### src/rtl/oclib_fifo_write_arbiter.sv
`default_nettype none
// ============================================================================
// Module   : oclib_fifo_write_arbiter
// Purpose  : Packet-aware round-robin arbiter that shares the write side of
//            a single FIFO among Inputs requesters. A grant is held until the
//            packet's last beat or until MaxBurst beats have been accepted.
//            New grants are withheld while the FIFO reports almostFull.
//            Output is a single register stage feeding FIFO inData/inValid.
// Options  : define OCLIB_FIFO_ARB_TAG_EN to append the source index
//            (IdxWidth bits) above the data bits of outData.
// Revision : 1.0 - initial release
// ============================================================================
module oclib_fifo_write_arbiter #(
  parameter  int Inputs   = 4,
  parameter  int Width    = 32,
  parameter  int MaxBurst = 16,
  localparam int IdxWidth = $clog2(Inputs),
`ifdef OCLIB_FIFO_ARB_TAG_EN
  localparam int OutWidth = Width + IdxWidth
`else
  localparam int OutWidth = Width
`endif
) (
  input  logic                      clock,
  input  logic                      reset,
  input  logic [Inputs*Width-1:0]   reqData,
  input  logic [Inputs-1:0]         reqLast,
  input  logic [Inputs-1:0]         reqValid,
  output logic [Inputs-1:0]         reqReady,
  input  logic                      fifoAlmostFull,
  output logic [OutWidth-1:0]       outData,
  output logic                      outLast,
  output logic                      outValid,
  input  logic                      outReady,
  output logic                      grantActive,
  output logic [IdxWidth-1:0]       grantIndex
);

  // Counter must be at least one bit wide even when bursts are unlimited.
  localparam int c_countWidth = (MaxBurst > 0) ? $clog2(MaxBurst + 1) : 1;

  typedef enum logic [0:0] {
    StIdle  = 1'b0,
    StGrant = 1'b1
  } state_t;

  state_t                  r_state;
  state_t                  w_stateNext;
  logic [IdxWidth-1:0]     r_grantIndex;
  logic [IdxWidth-1:0]     w_pickIndex;
  logic [IdxWidth-1:0]     w_cand;
  logic                    w_pickValid;
  logic [c_countWidth-1:0] r_beatCount;
  logic                    w_outFree;
  logic                    w_accept;
  logic                    w_release;
  logic                    w_burstEnd;
  logic [Width-1:0]        w_beatData;
  logic [OutWidth-1:0]     w_beatWord;

  assign grantIndex  = r_grantIndex;
  assign grantActive = (r_state == StGrant);

  // Round-robin search: first valid requester after the pointer, wrapping
  // modulo Inputs so indices >= Inputs are never produced.
  always_comb begin
    w_pickValid = 1'b0;
    w_pickIndex = r_grantIndex;
    w_cand      = '0;
    for (int k = 1; k <= Inputs; k++) begin
      w_cand = IdxWidth'((int'(r_grantIndex) + k) % Inputs);
      if (!w_pickValid && reqValid[w_cand]) begin
        w_pickValid = 1'b1;
        w_pickIndex = w_cand;
      end
    end
  end

  // Selected requester's beat, optionally tagged with its index.
  always_comb begin
    w_beatData = reqData[int'(r_grantIndex)*Width +: Width];
`ifdef OCLIB_FIFO_ARB_TAG_EN
    w_beatWord = {r_grantIndex, w_beatData};
`else
    w_beatWord = w_beatData;
`endif
  end

  // Next-state, handshake and release decode.
  always_comb begin
    w_stateNext = r_state;
    reqReady    = '0;
    w_accept    = 1'b0;
    w_release   = 1'b0;
    w_outFree   = !outValid || outReady;
    // Release on the MaxBurst-th beat: counter holds beats already taken.
    w_burstEnd  = (MaxBurst != 0) &&
                  (r_beatCount == c_countWidth'(MaxBurst - 1));
    case (r_state)
      StIdle: begin
        // almostFull only gates new grants, never an active one.
        if (!fifoAlmostFull && w_pickValid) begin
          w_stateNext = StGrant;
        end
      end
      StGrant: begin
        reqReady[r_grantIndex] = w_outFree;
        w_accept  = reqValid[r_grantIndex] && w_outFree;
        w_release = w_accept && (reqLast[r_grantIndex] || w_burstEnd);
        if (w_release) begin
          w_stateNext = StIdle;
        end
      end
      default: w_stateNext = StIdle;
    endcase
  end

  // State register.
  always_ff @(posedge clock or posedge reset) begin
    if (reset) begin
      r_state <= StIdle;
    end else begin
      r_state <= w_stateNext;
    end
  end

  // Grant pointer and per-grant beat counter; pointer survives release.
  always_ff @(posedge clock or posedge reset) begin
    if (reset) begin
      r_grantIndex <= IdxWidth'(Inputs - 1);
      r_beatCount  <= '0;
    end else if (r_state == StIdle && w_stateNext == StGrant) begin
      r_grantIndex <= w_pickIndex;
      r_beatCount  <= '0;
    end else if (w_accept) begin
      r_beatCount  <= r_beatCount + 1'b1;
    end
  end

  // Output register: load on accept, otherwise drain when FIFO takes it.
  always_ff @(posedge clock or posedge reset) begin
    if (reset) begin
      outValid <= 1'b0;
      outData  <= '0;
      outLast  <= 1'b0;
    end else if (w_accept) begin
      outValid <= 1'b1;
      outData  <= w_beatWord;
      outLast  <= reqLast[r_grantIndex] || w_burstEnd;
    end else if (outReady) begin
      outValid <= 1'b0;
    end
  end

endmodule
`default_nettype wire

### config.mk
export PLATFORM = ihp-sg13g2
export DESIGN_NAME = oclib_fifo_write_arbiter
export DESIGN_NICKNAME = d
export VERILOG_FILES = /design/src/rtl/oclib_fifo_write_arbiter.sv
export SDC_FILE = /design/constraint.sdc
export NUM_CORES = 1
export LEC_CHECK = 0
export BUFFER_PORTS_ARGS = -buffer_cell sg13g2_buf_2
export CORE_MARGIN = 20
export CORE_UTILIZATION = 45
export CTS_CLUSTER_SIZE = 5
export DETAILED_ROUTE_END_ITERATION = 8
export MAX_ROUTING_LAYER = Metal4
export PLACE_DENSITY = 0.89
export REMOVE_ABC_BUFFERS = 1
export SLEW_MARGIN = 40
export SYNTH_ARGS = -nofsm -noshare
export SYNTH_HDL_FRONTEND = slang
export SYNTH_SLANG_ARGS = --single-unit
### constraint.sdc
create_clock -name clock -period 1.5 [get_ports clock]
set_clock_uncertainty 0.2 [all_clocks]
set_input_delay 0 -clock clock [delete_from_list [all_inputs] [get_ports clock]]
set_output_delay 0 -clock clock [all_outputs]
set_load 0.005 [all_outputs]
After elaboration in Yosys (flattened, before gate mapping) --
Index checks and enable logic that the tools add are counted.
Cells by class: bitwise gates (word level) 2, reduce and logical (&&, ||, !) cells 19, magnitude comparators 6, add/subtract/negate cells 5, shift operators 1, mux-type cells 31, eq/ne operators 1
Operator list (number):
- $shiftx 128x8->32 | 1
- $mux 1 | 16
- $lt 2x3->1 const B | 5
- $bmux 1 s2 | 6
- $mux 5 | 2
- $logic_and 1x1->1 | 8
- $mux 2 | 4
- $add 5x1->5 const B | 1
- $eq 5x4->1 const B | 1
- $logic_not 1->1 | 5
- $add 2x1->2 const B | 2
- $add 2x2->2 const B | 2
- $and 4x4->4 | 1
- $mux 4 | 1
- $reduce_bool 2->1 | 2
- $reduce_bool 4->1 | 1
- $demux 1 s2 | 1
- $ge 2x1->1 const B | 1
- $logic_or 1x1->1 | 2
- $pmux 1 s2 | 1
- $reduce_and 2->1 | 1
- $not 1->1 | 1
Word-level totals: word-level logic and storage cells 71, flip-flop bits (word level) 42, bits of input ports 140

Logic depth before layout (Yosys ltp) --
Gate-level depths: netlist of run 1.
depth after elaboration 18, depth in mapped cells 7, depth with buffers taken out 5

Worst setup path after synthesis of run 1 --
Ideal clock, no wire load.
path type flip-flop to flip-flop, start point register r_grantIndex[0] (netlist: grantIndex[0]), end point register outData[7], required time 1177 ps, buffers on the path 2, data arrival time 918 ps, path slack 259 ps, stages on the path, launching flop included 5, clock period less this slack 1241 ps, cell sequence dfrbpq_1 buf_8 buf_2 mux4_1 mux2_2
Between the ends: cells in the longest elaborated chain, start to end 4, elaborated cells on any way between the ends 5, those cells by class 1 x shift; 3 x mux; 1 x reduce/logical
Ends and longest elaborated chain:
- start, declared | RTL line 49 | logic [IdxWidth-1:0] r_grantIndex;
- start signal, assigned | RTL line 130 | r_grantIndex <= IdxWidth'(Inputs - 1);
- start signal, assigned | RTL line 133 | r_grantIndex <= w_pickIndex;
- branches (longest 4 deep; another with $shiftx 128x8->32)
- end signal, assigned | RTL line 148 | outData <= w_beatWord;
- end, declared | RTL line 31 | output logic [OutWidth-1:0] outData,
Several ways; the timed one is not identified. The select of a mux whose other input is x is not followed. A chain may end at the register's enable or synchronous reset.

Worst setup path after layout of run 1 --
start point register r_grantIndex[1] (netlist: grantIndex[1]), end point register r_grantIndex[0] (netlist: grantIndex[0])
Between the ends: cells in the longest elaborated chain, start to end 18, elaborated cells on any way between the ends 39, those cells by class 4 x add/sub; 22 x mux; 13 x reduce/logical
Ends and longest elaborated chain:
- $add 2x1->2 | RTL line 71 | w_cand = IdxWidth'((int'(r_grantIndex) + k) % Inputs);
- $bmux 1 s2 | RTL line 72 | if (!w_pickValid && reqValid[w_cand]) begin
- $mux 1 (not written as such) | RTL line 72
- $mux 1 | RTL line 72
- $logic_not 1->1 | RTL line 72
- $logic_and 1x1->1 | RTL line 72
- $mux 1 | RTL line 72
- $logic_not 1->1 | RTL line 72
- [2 not listed]
- $logic_not 1->1 | RTL line 72
- $logic_and 1x1->1 | RTL line 72
- $mux 1 | RTL line 72
- $logic_and 1x1->1 | RTL line 102 | if (!fifoAlmostFull && w_pickValid) begin
- $mux 1 | RTL line 102
- $pmux 1 s2 | RTL line 99 | case (r_state)
- $logic_and 1x1->1 | RTL line 132 | end else if (r_state == StIdle && w_stateNext == StGrant) begin
- $reduce_and 2->1 (no line)
Parallel ways exist; a longest one is shown, timed or not. The select of a mux whose other input is x is not followed.

==> impl_results.md, run 1 <==
* Xor/xnor share of the synthesized area at 1.204%
* Initial standard-cell utilization of the core at roughly 48%
* Hold crit path type: in -> reg
* Unrepaired setup endpoints after global routing: false
* Kind of launch point of the worst setup path: register
* Max rail drop VDD at about 9.4 mV
* Placer Congestion at 0.7324
* Post-synthesis share of cell area spent on and, or, nand and nor gates at 7.525%
* Sequential fraction of the synthesis area at 42.66%
* Number of DRC violations after detailed-routing iteration 0 at 312
* Worst stage delay on the critical path at 390 ps
* Final standard cell count with taps included and fillers excluded at 542
* Final cycle utilization of the critical path at 95.25%
* HPWL reported at the end of detailed placement at 11610 um
* Endpoint kind of the worst setup timing path: register
* Critical path's top delay family: buffers and inverters
* Cells along the critical path: buf_2, inv_1, nor2_1, a22oi_1, dlygate4sd3_1, nand3_1, nand2b_1
* Wire length on Metal4 at 1883 um
* Remaining design rule violation count at 0
* Top routing layer in use: Metal4
* Total of endpoints with negative setup slack in the final report at 0
* Synthesis Warnings at 1
* Critical path buffer and inverter count at 3
* Residual antenna-violating net count after detailed routing at 0
* Global router's overall resource usage at 15.68%
* Critical path required time at 1420 ps
* Count of state elements after synthesis at 42
* Vias in the first global route at 2982
* Final standard cell utilization of the core at 87.64%
* Vias post-DR at around 3400
* # rows at 26
* Startpoint-to-endpoint class of the critical path: reg -> reg
* Die extent in x at approximately 140 um
* Skew-Pair Late Insertion Delay at 230 ps
* Layout net count at 678
* Total count of max-transition violations in the final report at 0
* Routed wl Metal3 at 7030 um
* Total of max-cap violations at 0
* Number of levels the H-tree was split into at 3
* Post-DP Area at around 6400 sq um
* Largest family of logic cells by synthesized area: multiplexers
* Endpoint arrival time on the critical path at between 1000 and 1500 ps
* Number of top-level pins at 181
* Ratio of cells with drive above 1 in the final layout at between 30% and 40%
* Die span in y at ~140 um
* Die area at 20600 sq um
* Area added between synthesis and finish at 84.31%
* Maximum fanout encountered on the critical timing path at 7
* WL final at 20210 um
* Average cell area after synthesis at 25.79 sq um
* Total negative slack at 0 ps
* Area of the core at 10140 sq um
* TritonCTS Buffers at 9
* Per-cell routed wire length at 37.29 um
* Number of fillers in the final layout at 268
* Post-synth cell types at 27
* Cell type of the slowest stage on the worst timing path: dlygate4sd3_1
* Clock tree from TritonCTS: built
* Final Total Pwr at 6.217 mW
* R2R Setup Slk at around 71 ps
* Number of max-fanout violations in the final report at 0
* Via density at 6.203
* Compound-Gate Fraction of Synth Area at between 2 and 3%
* Antenna violations before repair at 0
* Length of the first detailed-routing pass in iterations at 4
* Cells after DPL at 388
* Antenna fix cells at 0
* Shortest period the worst path allows at around 1400 ps
* Well tap count at 0
* Final Hold Viols at 0
* Number of clock sinks at 42
* Number of buffer cells added on primary ports at 180
* Static power due to leakage at just under 200 nW
* Tightest Pin Transition at 312.9 ps
* Run status: complete, no violations
* Share of synthesized area spent on multiplexers at between 30% and 40%
* Netlist area before placement at between 4000 and 5000 sq um
* Largest net degree at the start of global routing at 9
* First-pass GRT wire length at 24410 um
* Post-synthesis cell count at approximately 190
* Tightest slew margin relative to the limit at roughly 88%
* Root buf cell: buf_4
* Final instance area at 8889 sq um
* Sum of routed wire segments on Metal2 at 11300 um
* Clock edge transition at the registers on the reported setup and hold paths at 50 ps
* Global-route congestion overflow total at 0
* Peak clock frequency supported by timing at 699.9 MHz
* Maximum clock insertion buffer count at 2
* Power per cell area at about 700 nW/um^2
==> registers in the layout, summed over array words and instances (netlist names) <==
name and cells:
grantIndex 2, grantActive 1, outValid 1, outLast 1, r_beatCount 5, outData 32
==> worst register-to-register path: stages, from the launching register on <==
cell	delay (ps)
dfrbpq_2	230
buf_2	130
inv_1	110
nor2_1	80
a22oi_1	70
dlygate4sd3_1	390
nand3_1	50
nand2b_1	50
==> synth_stat cells (all sizes together) <==
cell type	number	area, sq um
a21o	2	25.40
a21oi	3	27.22
a221oi	1	14.52
a22oi	2	21.70
buf	14	288.5
dfrbpq	42	2058
inv	5	29.03
mux2	33	606.0
mux4	34	1295
nand2	8	58.06
nand2b	4	36.29
nand3	2	18.14
nand4	2	21.77
nor2	14	105.2
nor2b	2	18.14
nor3	6	54.43
nor4	3	32.66
o21ai	4	36.29
or2	2	18.14
xnor2	2	29.03
xor2	2	29.03
==> layout make-up <==
cell class                      instances  area [sq um]  share of cell area (%)
Inverter                                5         29.03                  0.3266
Sequential cell                        42          2059                   23.17
Clock inverter                          6         32.66                  0.3674
Clock buffer                            9         130.6                   1.470
Timing Repair Buffer                  354          4189                   47.13
Multi-Input combinational cell        126          2448                   27.54
==> through the flow <==
step | setup slack (ps) | hold WS [ps]
after floorplan | -2014 | -41.22
after CTS | 15.43 | -86.70
final | 71.31 | 68.31
after detailed placement | 75.94 | 38.76
after global placement | 139.0 | 36.22
after global routing | 21.51 | 76.46
==> cells in the final DEF, fill, tap and decap left out <==
master	synthesis	routed
buf_2	4	189
or2_1	2	2
nand3_1	2	2
a21o_1	2	2
a21oi_1	3	3
buf_8	4	1
a22oi_1	2	2
nor2_1	13	13
buf_1	3	25
nor2b_1	2	2
nand2b_1	4	4
dlygate4sd3_1	0	139
xor2_1	2	2
dfrbpq_1	42	41
nand2_1	8	8
nor4_1	3	3
mux4_1	34	34
mux2_2	4	4
xnor2_1	2	2
nor3_1	6	6
dfrbpq_2	0	1
buf_4	0	9
inv_2	1	1
o21ai_1	4	4
a221oi_1	1	1
nor2_2	1	1
nand4_1	2	2
inv_1	4	10
mux2_1	29	29
==> routing by layer <==
metal	vias to the layer above	global-route usage, %
Metal4	0	0.2759
Metal2	1636	33.15
Metal3	229	14.10
Metal1	1497	-
Metal5	-	-
==> cells by family (layout without fill, tap and decap cells) <==
| family | after synthesis | count (layout) |
|---|---|---|
| buffers and inverters | 19 | 374 |
| AOI/OAI and AO/OA | 12 | 12 |
| DFF | 42 | 42 |
| xor gates and xnor gates | 4 | 4 |
| muxes | 67 | 67 |
| and+or+nand+nor | 43 | 43 |
==> what timing repair did <==
action / 4_1_cts / 5_1_grt
setup buffers: 0 / 0
hold buffers: 101 / 38
endpoints found under the hold margin: 45 / 33
setup endpoints to repair: 0 / 6
resized for setup: 0 / 4
==> worst paths after layout <==
path / from / depth (start not counted) / endpoint
setup reg to reg: grantIndex[1] / 7 / grantIndex[0]
hold reg to reg: outLast / 2 / outLast
min in group asynchronous: reset / 3 / r_beatCount[0]
setup / recovery: grantIndex[1] / 7 / grantIndex[0]
hold / removal: reqValid[0] / 6 / grantIndex[1]
max in group asynchronous: reset / 5 / outData[24]
==> where the power goes <==
part	internal, mW	total, mW	switching [mW]
clock network	0.233	0.502	0.269
logic	2.01	3.20	1.19
registers	2.28	2.52	0.233
No activity file was read; power rests on OpenSTA's default activity.
==> run 2, diff against run 1 <==
--- a/config.mk
+++ b/config.mk
@@ -5,13 +5,13 @@
 export SDC_FILE = /design/constraint.sdc
 export NUM_CORES = 1
 export LEC_CHECK = 0
-export BUFFER_PORTS_ARGS = -buffer_cell sg13g2_buf_2
 export CORE_MARGIN = 20
 export CORE_UTILIZATION = 45
 export CTS_CLUSTER_SIZE = 5
 export DETAILED_ROUTE_END_ITERATION = 8
+export DONT_BUFFER_PORTS = 1
 export MAX_ROUTING_LAYER = Metal4
-export PLACE_DENSITY = 0.89
+export PLACE_DENSITY = 0.69
 export REMOVE_ABC_BUFFERS = 1
 export SLEW_MARGIN = 40
 export SYNTH_ARGS = -nofsm -noshare
==> run 2 against run 1 <==
Hold slack worse by 57 ps. Highest routed layer unchanged. Utilization is 15 points lower. Cell count is 33% lower. Non-clock buffer count is 180 lower. Cell area is 17% lower.
==> impl_results.md, run 2 (synthesized netlist as in run 1, its figures left out) <==
* Biggest register: outData
* Endpoint arrival time on the critical path at 1360 ps
* Top library cells by usage in the layout, fill and taps aside: 140 x dlygate4sd3_1, 42 x dfrbpq_1, 34 x mux4_1, 29 x mux2_1, 15 x buf_1
* Startpoint-to-endpoint class of the critical path: reg -> reg
* Number of levels the H-tree was split into at 3
* Endpoint kind of the worst setup timing path: register
* Critical path required time at 1420 ps
* HPWL reported at the end of detailed placement at 10420 um
* Number of fillers in the final layout at 362
* Root buf cell: buf_4
* Antenna fix cells at 0
* Area added between synthesis and finish at 52.82%
* Switching Power at 1.583 mW
* Post-DP Area at around 4900 sq um
* Clock edge transition at the registers on the reported setup and hold paths at 50 ps
* Number of flip-flops under the largest register name at 32
* Antenna violations before repair at 0
* WL final at 16490 um
* # rows at 26
* Shortest period the worst path allows at 1441 ps
* First-pass GRT wire length at 20810 um
* Number of clock sinks at 42
* Number of top-level pins at 181
* Final Hold Viols at 0
* Startpoint of the most critical hold path: reqValid[3]
* Number of DRC violations after detailed-routing iteration 0 at 189
* Well tap count at 0
* Number of max-fanout violations in the final report at 0
* Most frequent standard cell in the layout excluding fill and tap cells: dlygate4sd3_1
* Run status: complete, no violations
* Via density at around 6.8
* Max rail drop VDD at 5.142 mV
* Maximum fanout encountered on the critical timing path at 7
* Static power due to leakage at between 200 and 300 nW
* Design internal power at 4.309 mW
* Clock tree from TritonCTS: built
* Total of max-cap violations at 0
* Power per cell area at about 800 nW/um^2
* R2R Setup Slk at between 50 and 60 ps
* Total count of max-transition violations in the final report at 0
* Layout net count at 498
* Placer Congestion at approximately 0.76
* Switching Share at 26.86%
* Tightest slew margin relative to the limit at 89.96%
* Die span in y at 143.5 um
* Seq pwr share at between 40% and 50%
* Die extent in x at ~140 um
* Length of the first detailed-routing pass in iterations at 4
* Skew-Pair Late Insertion Delay at 230 ps
* Remaining design rule violation count at 0
* Hold Path End: r_beatCount[1]
* Vias post-DR at around 2500
* Final instance area at roughly 7400 sq um
* Per-cell routed wire length at ~46 um
* Residual antenna-violating net count after detailed routing at 0
* Unrepaired setup endpoints after global routing: false
* TritonCTS Buffers at 9
* Peak clock frequency supported by timing at approximately 690 MHz
* Number of buffer cells added on primary ports at 0
* Initial standard-cell utilization of the core at 47.55%
* Die area at 20600 sq um
* Final cycle utilization of the critical path at between 90 and 100%
* Fraction of power consumed by the clock network at around 8.4%
* Vias in the first global route at 2366
* Total of endpoints with negative setup slack in the final report at 0
* Tightest Pin Transition at 251.8 ps
* Global router's overall resource usage at between 10% and 20%
* Critical R2R Capture: outLast
* Kind of launch point of the worst setup path: register
* Hold crit path type: in -> reg
* Final Total Pwr at ~6 mW
* Power share of the combinational group at 47.4%
* Hold Path Stages at 4
* Global-route congestion overflow total at 0
* Reg2reg start: grantIndex[1]
* Maximum clock insertion buffer count at 2
* Largest net degree at the start of global routing at 9
* Worst Reg-to-Reg Cells at 5
* Ratio of cells with drive above 1 in the final layout at a little under a tenth
* Area of the core at 10140 sq um
-- run 2: worst max path at each step --
stage,startpoint,to,cells after the start
6_report,grantIndex[1],outLast,5
5_1_grt,grantIndex[1],outLast,5
4_1_cts,grantIndex[0],grantIndex[0],6
3_5_place_dp,grantIndex[0],outLast,8
3_3_place_gp,grantIndex[0],outData[10],5
2_1_floorplan,grantIndex[0],r_beatCount[3],5
-- run 2: routing by layer --
metal | track usage, % | wire (um) | vias to the layer above
Metal3 | 14.73 | 7518 | 109
Metal2 | 24.69 | 7981 | 1205
Metal1 | - | - | 1141
Metal4 | 0.2299 | 987 | 0
Metal5 | - | 0 | -
-- run 2: final cells by class --
cell class | count | area [sq um] | share of cell area, %
clock inverter | 6 | 32.66 | 0.4431
multi-input combinational | 126 | 2459 | 33.36
timing repair buffer | 174 | 2662 | 36.12
sequential | 42 | 2058 | 27.92
inverter | 5 | 29.03 | 0.3939
clock buffer | 9 | 130.6 | 1.773
-- run 2: timing repair --
item	4_1_cts	5_1_grt
endpoints found under the hold margin	48	37
setup endpoints to repair	7	18
hold buffers	101	42
pin swaps	0	1
setup buffers	0	1
resized for setup	1	5
-- run 2: critical path, stage by stage, from the launching register on --
cell and delay (ps):
dfrbpq_1 190, buf_2 140, mux4_1 250, nor2_1 100
dlygate4sd3_1 390, o21ai_1 50
-- run 2: power groups by stage --
stage          registers [mW]  logic [mW]  clock network, mW
2_1_floorplan            2.71        1.89                  0
3_3_place_gp             2.60        2.30                  0
3_5_place_dp             2.61        2.41                  0
4_1_cts                  2.60        2.64              0.501
5_1_grt                  2.64        2.92              0.548
6_report                 2.60        2.79              0.498
-- run 2: per-stage QoR --
step	std cells	setup WS [ps]	hold slack, ps	util, %	TNS (ps)
after floorplan	173	-2014	-41.22	-	-72930
after CTS	321	0.9212	-146.8	65.90	0
after detailed placement	205	-91.85	-24.14	48.01	-519.9
after global placement	204	71.92	-31.43	47.94	0
after global routing	362	9.616	7.875	72.67	0
final	362	59.48	11.53	72.67	0
==> run 3, diff against run 2 <==
--- a/config.mk
+++ b/config.mk
@@ -6,12 +6,12 @@
 export NUM_CORES = 1
 export LEC_CHECK = 0
 export CORE_MARGIN = 20
-export CORE_UTILIZATION = 45
+export CORE_UTILIZATION = 63
 export CTS_CLUSTER_SIZE = 5
 export DETAILED_ROUTE_END_ITERATION = 8
 export DONT_BUFFER_PORTS = 1
 export MAX_ROUTING_LAYER = Metal4
-export PLACE_DENSITY = 0.69
+export PLACE_DENSITY = 0.9
 export REMOVE_ABC_BUFFERS = 1
 export SLEW_MARGIN = 40
 export SYNTH_ARGS = -nofsm -noshare
==> run 3 against run 2 <==
The flow now stops in global routing. Synthesized area is the same. Synthesized cell count is the same.
==> impl_results.md, run 3 <==
* Run status: stopped before the end
* Stage where the run ended: global routing
* First error message: [ERROR DPL-0038] Utilization greater than 100%, impossible to legalize
* Post-synth cell types at 27
* Most area-hungry cell type in the Yosys netlist: dfrbpq_1
* Most numerous cell types in the synthesized netlist: 42 x dfrbpq_1, 34 x mux4_1, 29 x mux2_1
* Maximum clock insertion buffer count at 2
* Netlist area before placement at 4823 sq um
* Placer Congestion at 0.8113
* Synthesis Warnings at 1
* Count of state elements after synthesis at 42
* Post-synth top flop: dfrbpq_1
* Post-DP Area at 4774 sq um
* Area contributors post-synth: dfrbpq_1 43%, mux4_1 27%, mux2_1 11%
* Largest net degree at the start of global routing at 9
* Root buf cell: buf_4
* Initial standard-cell utilization of the core at 66.75%
* Post-CTS setup buffers at 0
* Die span in y at 127.5 um
* Die extent in x at 127.5 um
* Post-synthesis cell count at 187
* Most frequent cell after synthesis: dfrbpq_1
* Average cell area after synthesis at 25.79 sq um
* Sequential fraction of the synthesis area at 42.66%
* Number of buffer cells added on primary ports at 0
* Number of top-level pins at between 150 and 200
* Pre-CTS setup slack at -63.95 ps
* # rows at 22
* Area share of the largest cell type after synthesis at 42.66%
* Worst-slack endpoint at the end of global-route timing repair: grantIndex[0]$_DFFE_PP1P_/D
* Number of clock sinks at 42
* HPWL reported at the end of detailed placement at between 9000 and 10000 um
* Number of levels the H-tree was split into at 3
* TritonCTS Buffers at 9
* Kind of the worst endpoint: sequential cell input
-- run 3: stage by stage --
step,instances,hold slack (ps),utilization (%)
floorplan,173,-41.22,-
global placement,198,-33.95,66.07
detailed placement,198,-25.65,66.07
CTS,314,-135.2,91.39
-- run 3: cell families after synthesis --
group           share of synthesized area [%]
xor+xnor                                1.204
flops                                   42.66
simple gates                            7.525
compound gates                          2.594
mux                                     39.43
buf+inv                                 6.584
-- run 3: timing repair --
item,CTS
gates resized for setup,2
endpoints found under the hold margin,52
hold buffers,101
endpoints found under the setup margin,5
==> run 4, diff against run 3 <==
--- a/config.mk
+++ b/config.mk
@@ -6,12 +6,10 @@
 export NUM_CORES = 1
 export LEC_CHECK = 0
 export CORE_MARGIN = 20
-export CORE_UTILIZATION = 63
-export CTS_CLUSTER_SIZE = 5
+export CORE_UTILIZATION = 40
 export DETAILED_ROUTE_END_ITERATION = 8
 export DONT_BUFFER_PORTS = 1
-export MAX_ROUTING_LAYER = Metal4
-export PLACE_DENSITY = 0.9
+export PLACE_DENSITY_LB_ADDON = 0.15
 export REMOVE_ABC_BUFFERS = 1
 export SLEW_MARGIN = 40
 export SYNTH_ARGS = -nofsm -noshare
==> run 4 against run 3 <==
The flow now finishes without violations.
==> impl_results.md, run 4 (synthesized netlist as in run 1, its figures left out) <==
* Clock edge transition at the registers on the reported setup and hold paths at about 50 ps
* Antenna violations before repair at 0
* Peak clock frequency supported by timing at 704.2 MHz
* Shortest period the worst path allows at 1420 ps
* Max rail drop VDD at roughly 9.4 mV
* Total of max-cap violations at 0
* Tightest slew margin relative to the limit at 89.73%
* Vias post-DR at roughly 2400
* Final Hold Viols at 0
* Hold Path End: r_beatCount[1]
* Via density at about 6.7
* Well tap count at 0
* Biggest register: outData
* Area added between synthesis and finish at 51.73%
* Number of DRC violations after detailed-routing iteration 0 at approximately 140
* Critical path buffer and inverter count at 2
* Per-cell routed wire length at 43.14 um
* Endpoint kind of the worst setup timing path: register
* Hold Path Stages at 4
* Critical path's top delay family: buffers and inverters
* Remaining design rule violation count at 0
* Die extent in x at about 150 um
* R2R Setup Slk at ~100 ps
* Area of the core at roughly 12000 sq um
* Die area at 22440 sq um
* Reg2reg start: grantIndex[0]
* Cell type of the slowest stage on the worst timing path: dlygate4sd3_1
* Placer Congestion at 0.6351
* Initial standard-cell utilization of the core at 41.64%
* Layout net count at 497
* Number of levels the H-tree was split into at 3
* Clock tree from TritonCTS: built
* Skew-Pair Late Insertion Delay at 220 ps
* Kind of launch point of the worst setup path: input port
* Endpoint arrival time on the critical path at approximately 1300 ps
* Number of flip-flops under the largest register name at 32
* Most frequent standard cell in the layout excluding fill and tap cells: dlygate4sd3_1
* Final standard cell utilization of the core at 63.17%
* Antenna fix cells at 0
* Startpoint-to-endpoint class of the critical path: in -> reg
* Final cycle utilization of the critical path at 94.68%
* Number of max-fanout violations in the final report at 0
* Worst stage delay on the critical path at 460 ps
* Top library cells by usage in the layout, fill and taps aside: 141 x dlygate4sd3_1, 42 x dfrbpq_1, 34 x mux4_1, 29 x mux2_1, 17 x buf_1
* HPWL reported at the end of detailed placement at 10030 um
* Vias in the first global route at 2292
* First-pass GRT wire length at 18990 um
* Global router's overall resource usage at 8.105%
* Critical R2R Capture: outData[5]
* Hold crit path type: in -> reg
* Routed wl Metal3 at 5940 um
* Unrepaired setup endpoints after global routing: false
* Run status: complete, no violations
* Total count of max-transition violations in the final report at 0
* Worst Reg-to-Reg Cells at 5
* Global-route congestion overflow total at 0
* Largest net degree at the start of global routing at 9
* TritonCTS Buffers at 9
* Root buf cell: buf_4
* Sum of routed wire segments on Metal2 at 8982 um
* Maximum clock insertion buffer count at 2
* Length of the first detailed-routing pass in iterations at 4
* Power per cell area at between 700 and 800 nW/um^2
* # rows at 28
* Total of endpoints with negative setup slack in the final report at 0
* Total negative slack at 0 ps
* Number of clock sinks at 42
* Tightest Pin Transition at 257.4 ps
* Residual antenna-violating net count after detailed routing at 0
* Die span in y at 149.8 um
* Ratio of cells with drive above 1 in the final layout at 8.864%
* Startpoint of the most critical hold path: reqValid[0]
* Critical path required time at approximately 1400 ps
* Maximum fanout encountered on the critical timing path at 8
* Number of top-level pins at approximately 180
* Cells along the critical path: dlygate4sd3_1, mux4_1, dlygate4sd3_1, nand2_1, o21ai_1, nand2b_1
* Static power due to leakage at 349.5 nW
* Wire length on Metal4 at 650 um
* Most numerous cell on the critical path: dlygate4sd3_1
* WL final at between 15000 and 20000 um
* Number of buffer cells added on primary ports at 0
run 4: worst max path at each step:
| stage | start | end | slack (ps) | depth (start not counted) |
|---|---|---|---|---|
| 6_report | reqValid[1] | grantActive | 80 | 6 |
| 5_1_grt | grantIndex[0] | outData[24] | 20 | 5 |
| 4_1_cts | reqValid[1] | r_beatCount[2] | 8 | 6 |
| 3_5_place_dp | grantIndex[0] | grantIndex[0] | -60 | 7 |
| 3_3_place_gp | grantIndex[0] | outData[24] | 40 | 4 |
| 2_1_floorplan | grantIndex[0] | r_beatCount[3] | -2010 | 5 |
run 4: worst min-delay path, cell delays in order:
cell,delay [ps]
mux4_1,220
nand4_1,80
xor2_1,80
nor2_1,50
run 4: stage by stage:
stage	hold slack, ps	power [mW]	cell area, sq um	cells	setup WS, ps
finish	39.56	5.716	7317	361	79.85
global placement	-23.93	4.841	4812	204	42.35
floorplan	-41.22	4.595	4534	173	-2014
CTS	-150.1	5.638	6637	320	8.466
detailed placement	-25.65	4.930	4812	204	-58.32
global route	35.54	5.970	7317	361	16.67
run 4: power breakdown:
part           internal (mW)  total (mW)  switching, mW
clock                  0.233       0.495          0.262
sequential              2.28        2.58          0.294
combinational           1.72        2.64          0.920
run 4: timing repair:
action / CTS / global route
gates cloned: 0 / 0
hold buffers: 101 / 41
endpoints found under the hold margin: 51 / 34
gates resized for setup: 2 / 4
pin swaps: 0 / 1
setup endpoints to repair: 6 / 30
setup buffers: 0 / 1
run 4: area by class of cell:
cell class | count | area, sq um
clock inverters | 6 | 32.66
inverters | 5 | 29.03
multi-input cells | 126 | 2469
clock buffers | 9 | 130.6
repair buffers | 173 | 2598
fillers | 508 | 4266
flip-flops and latches | 42 | 2058
run 4: routing by layer:
layer	GRT usage, %	part of all wire (%)
Metal5	0	0.0064
Metal4	0.2929	4.2
Metal3	11.18	38
Metal2	22.36	58
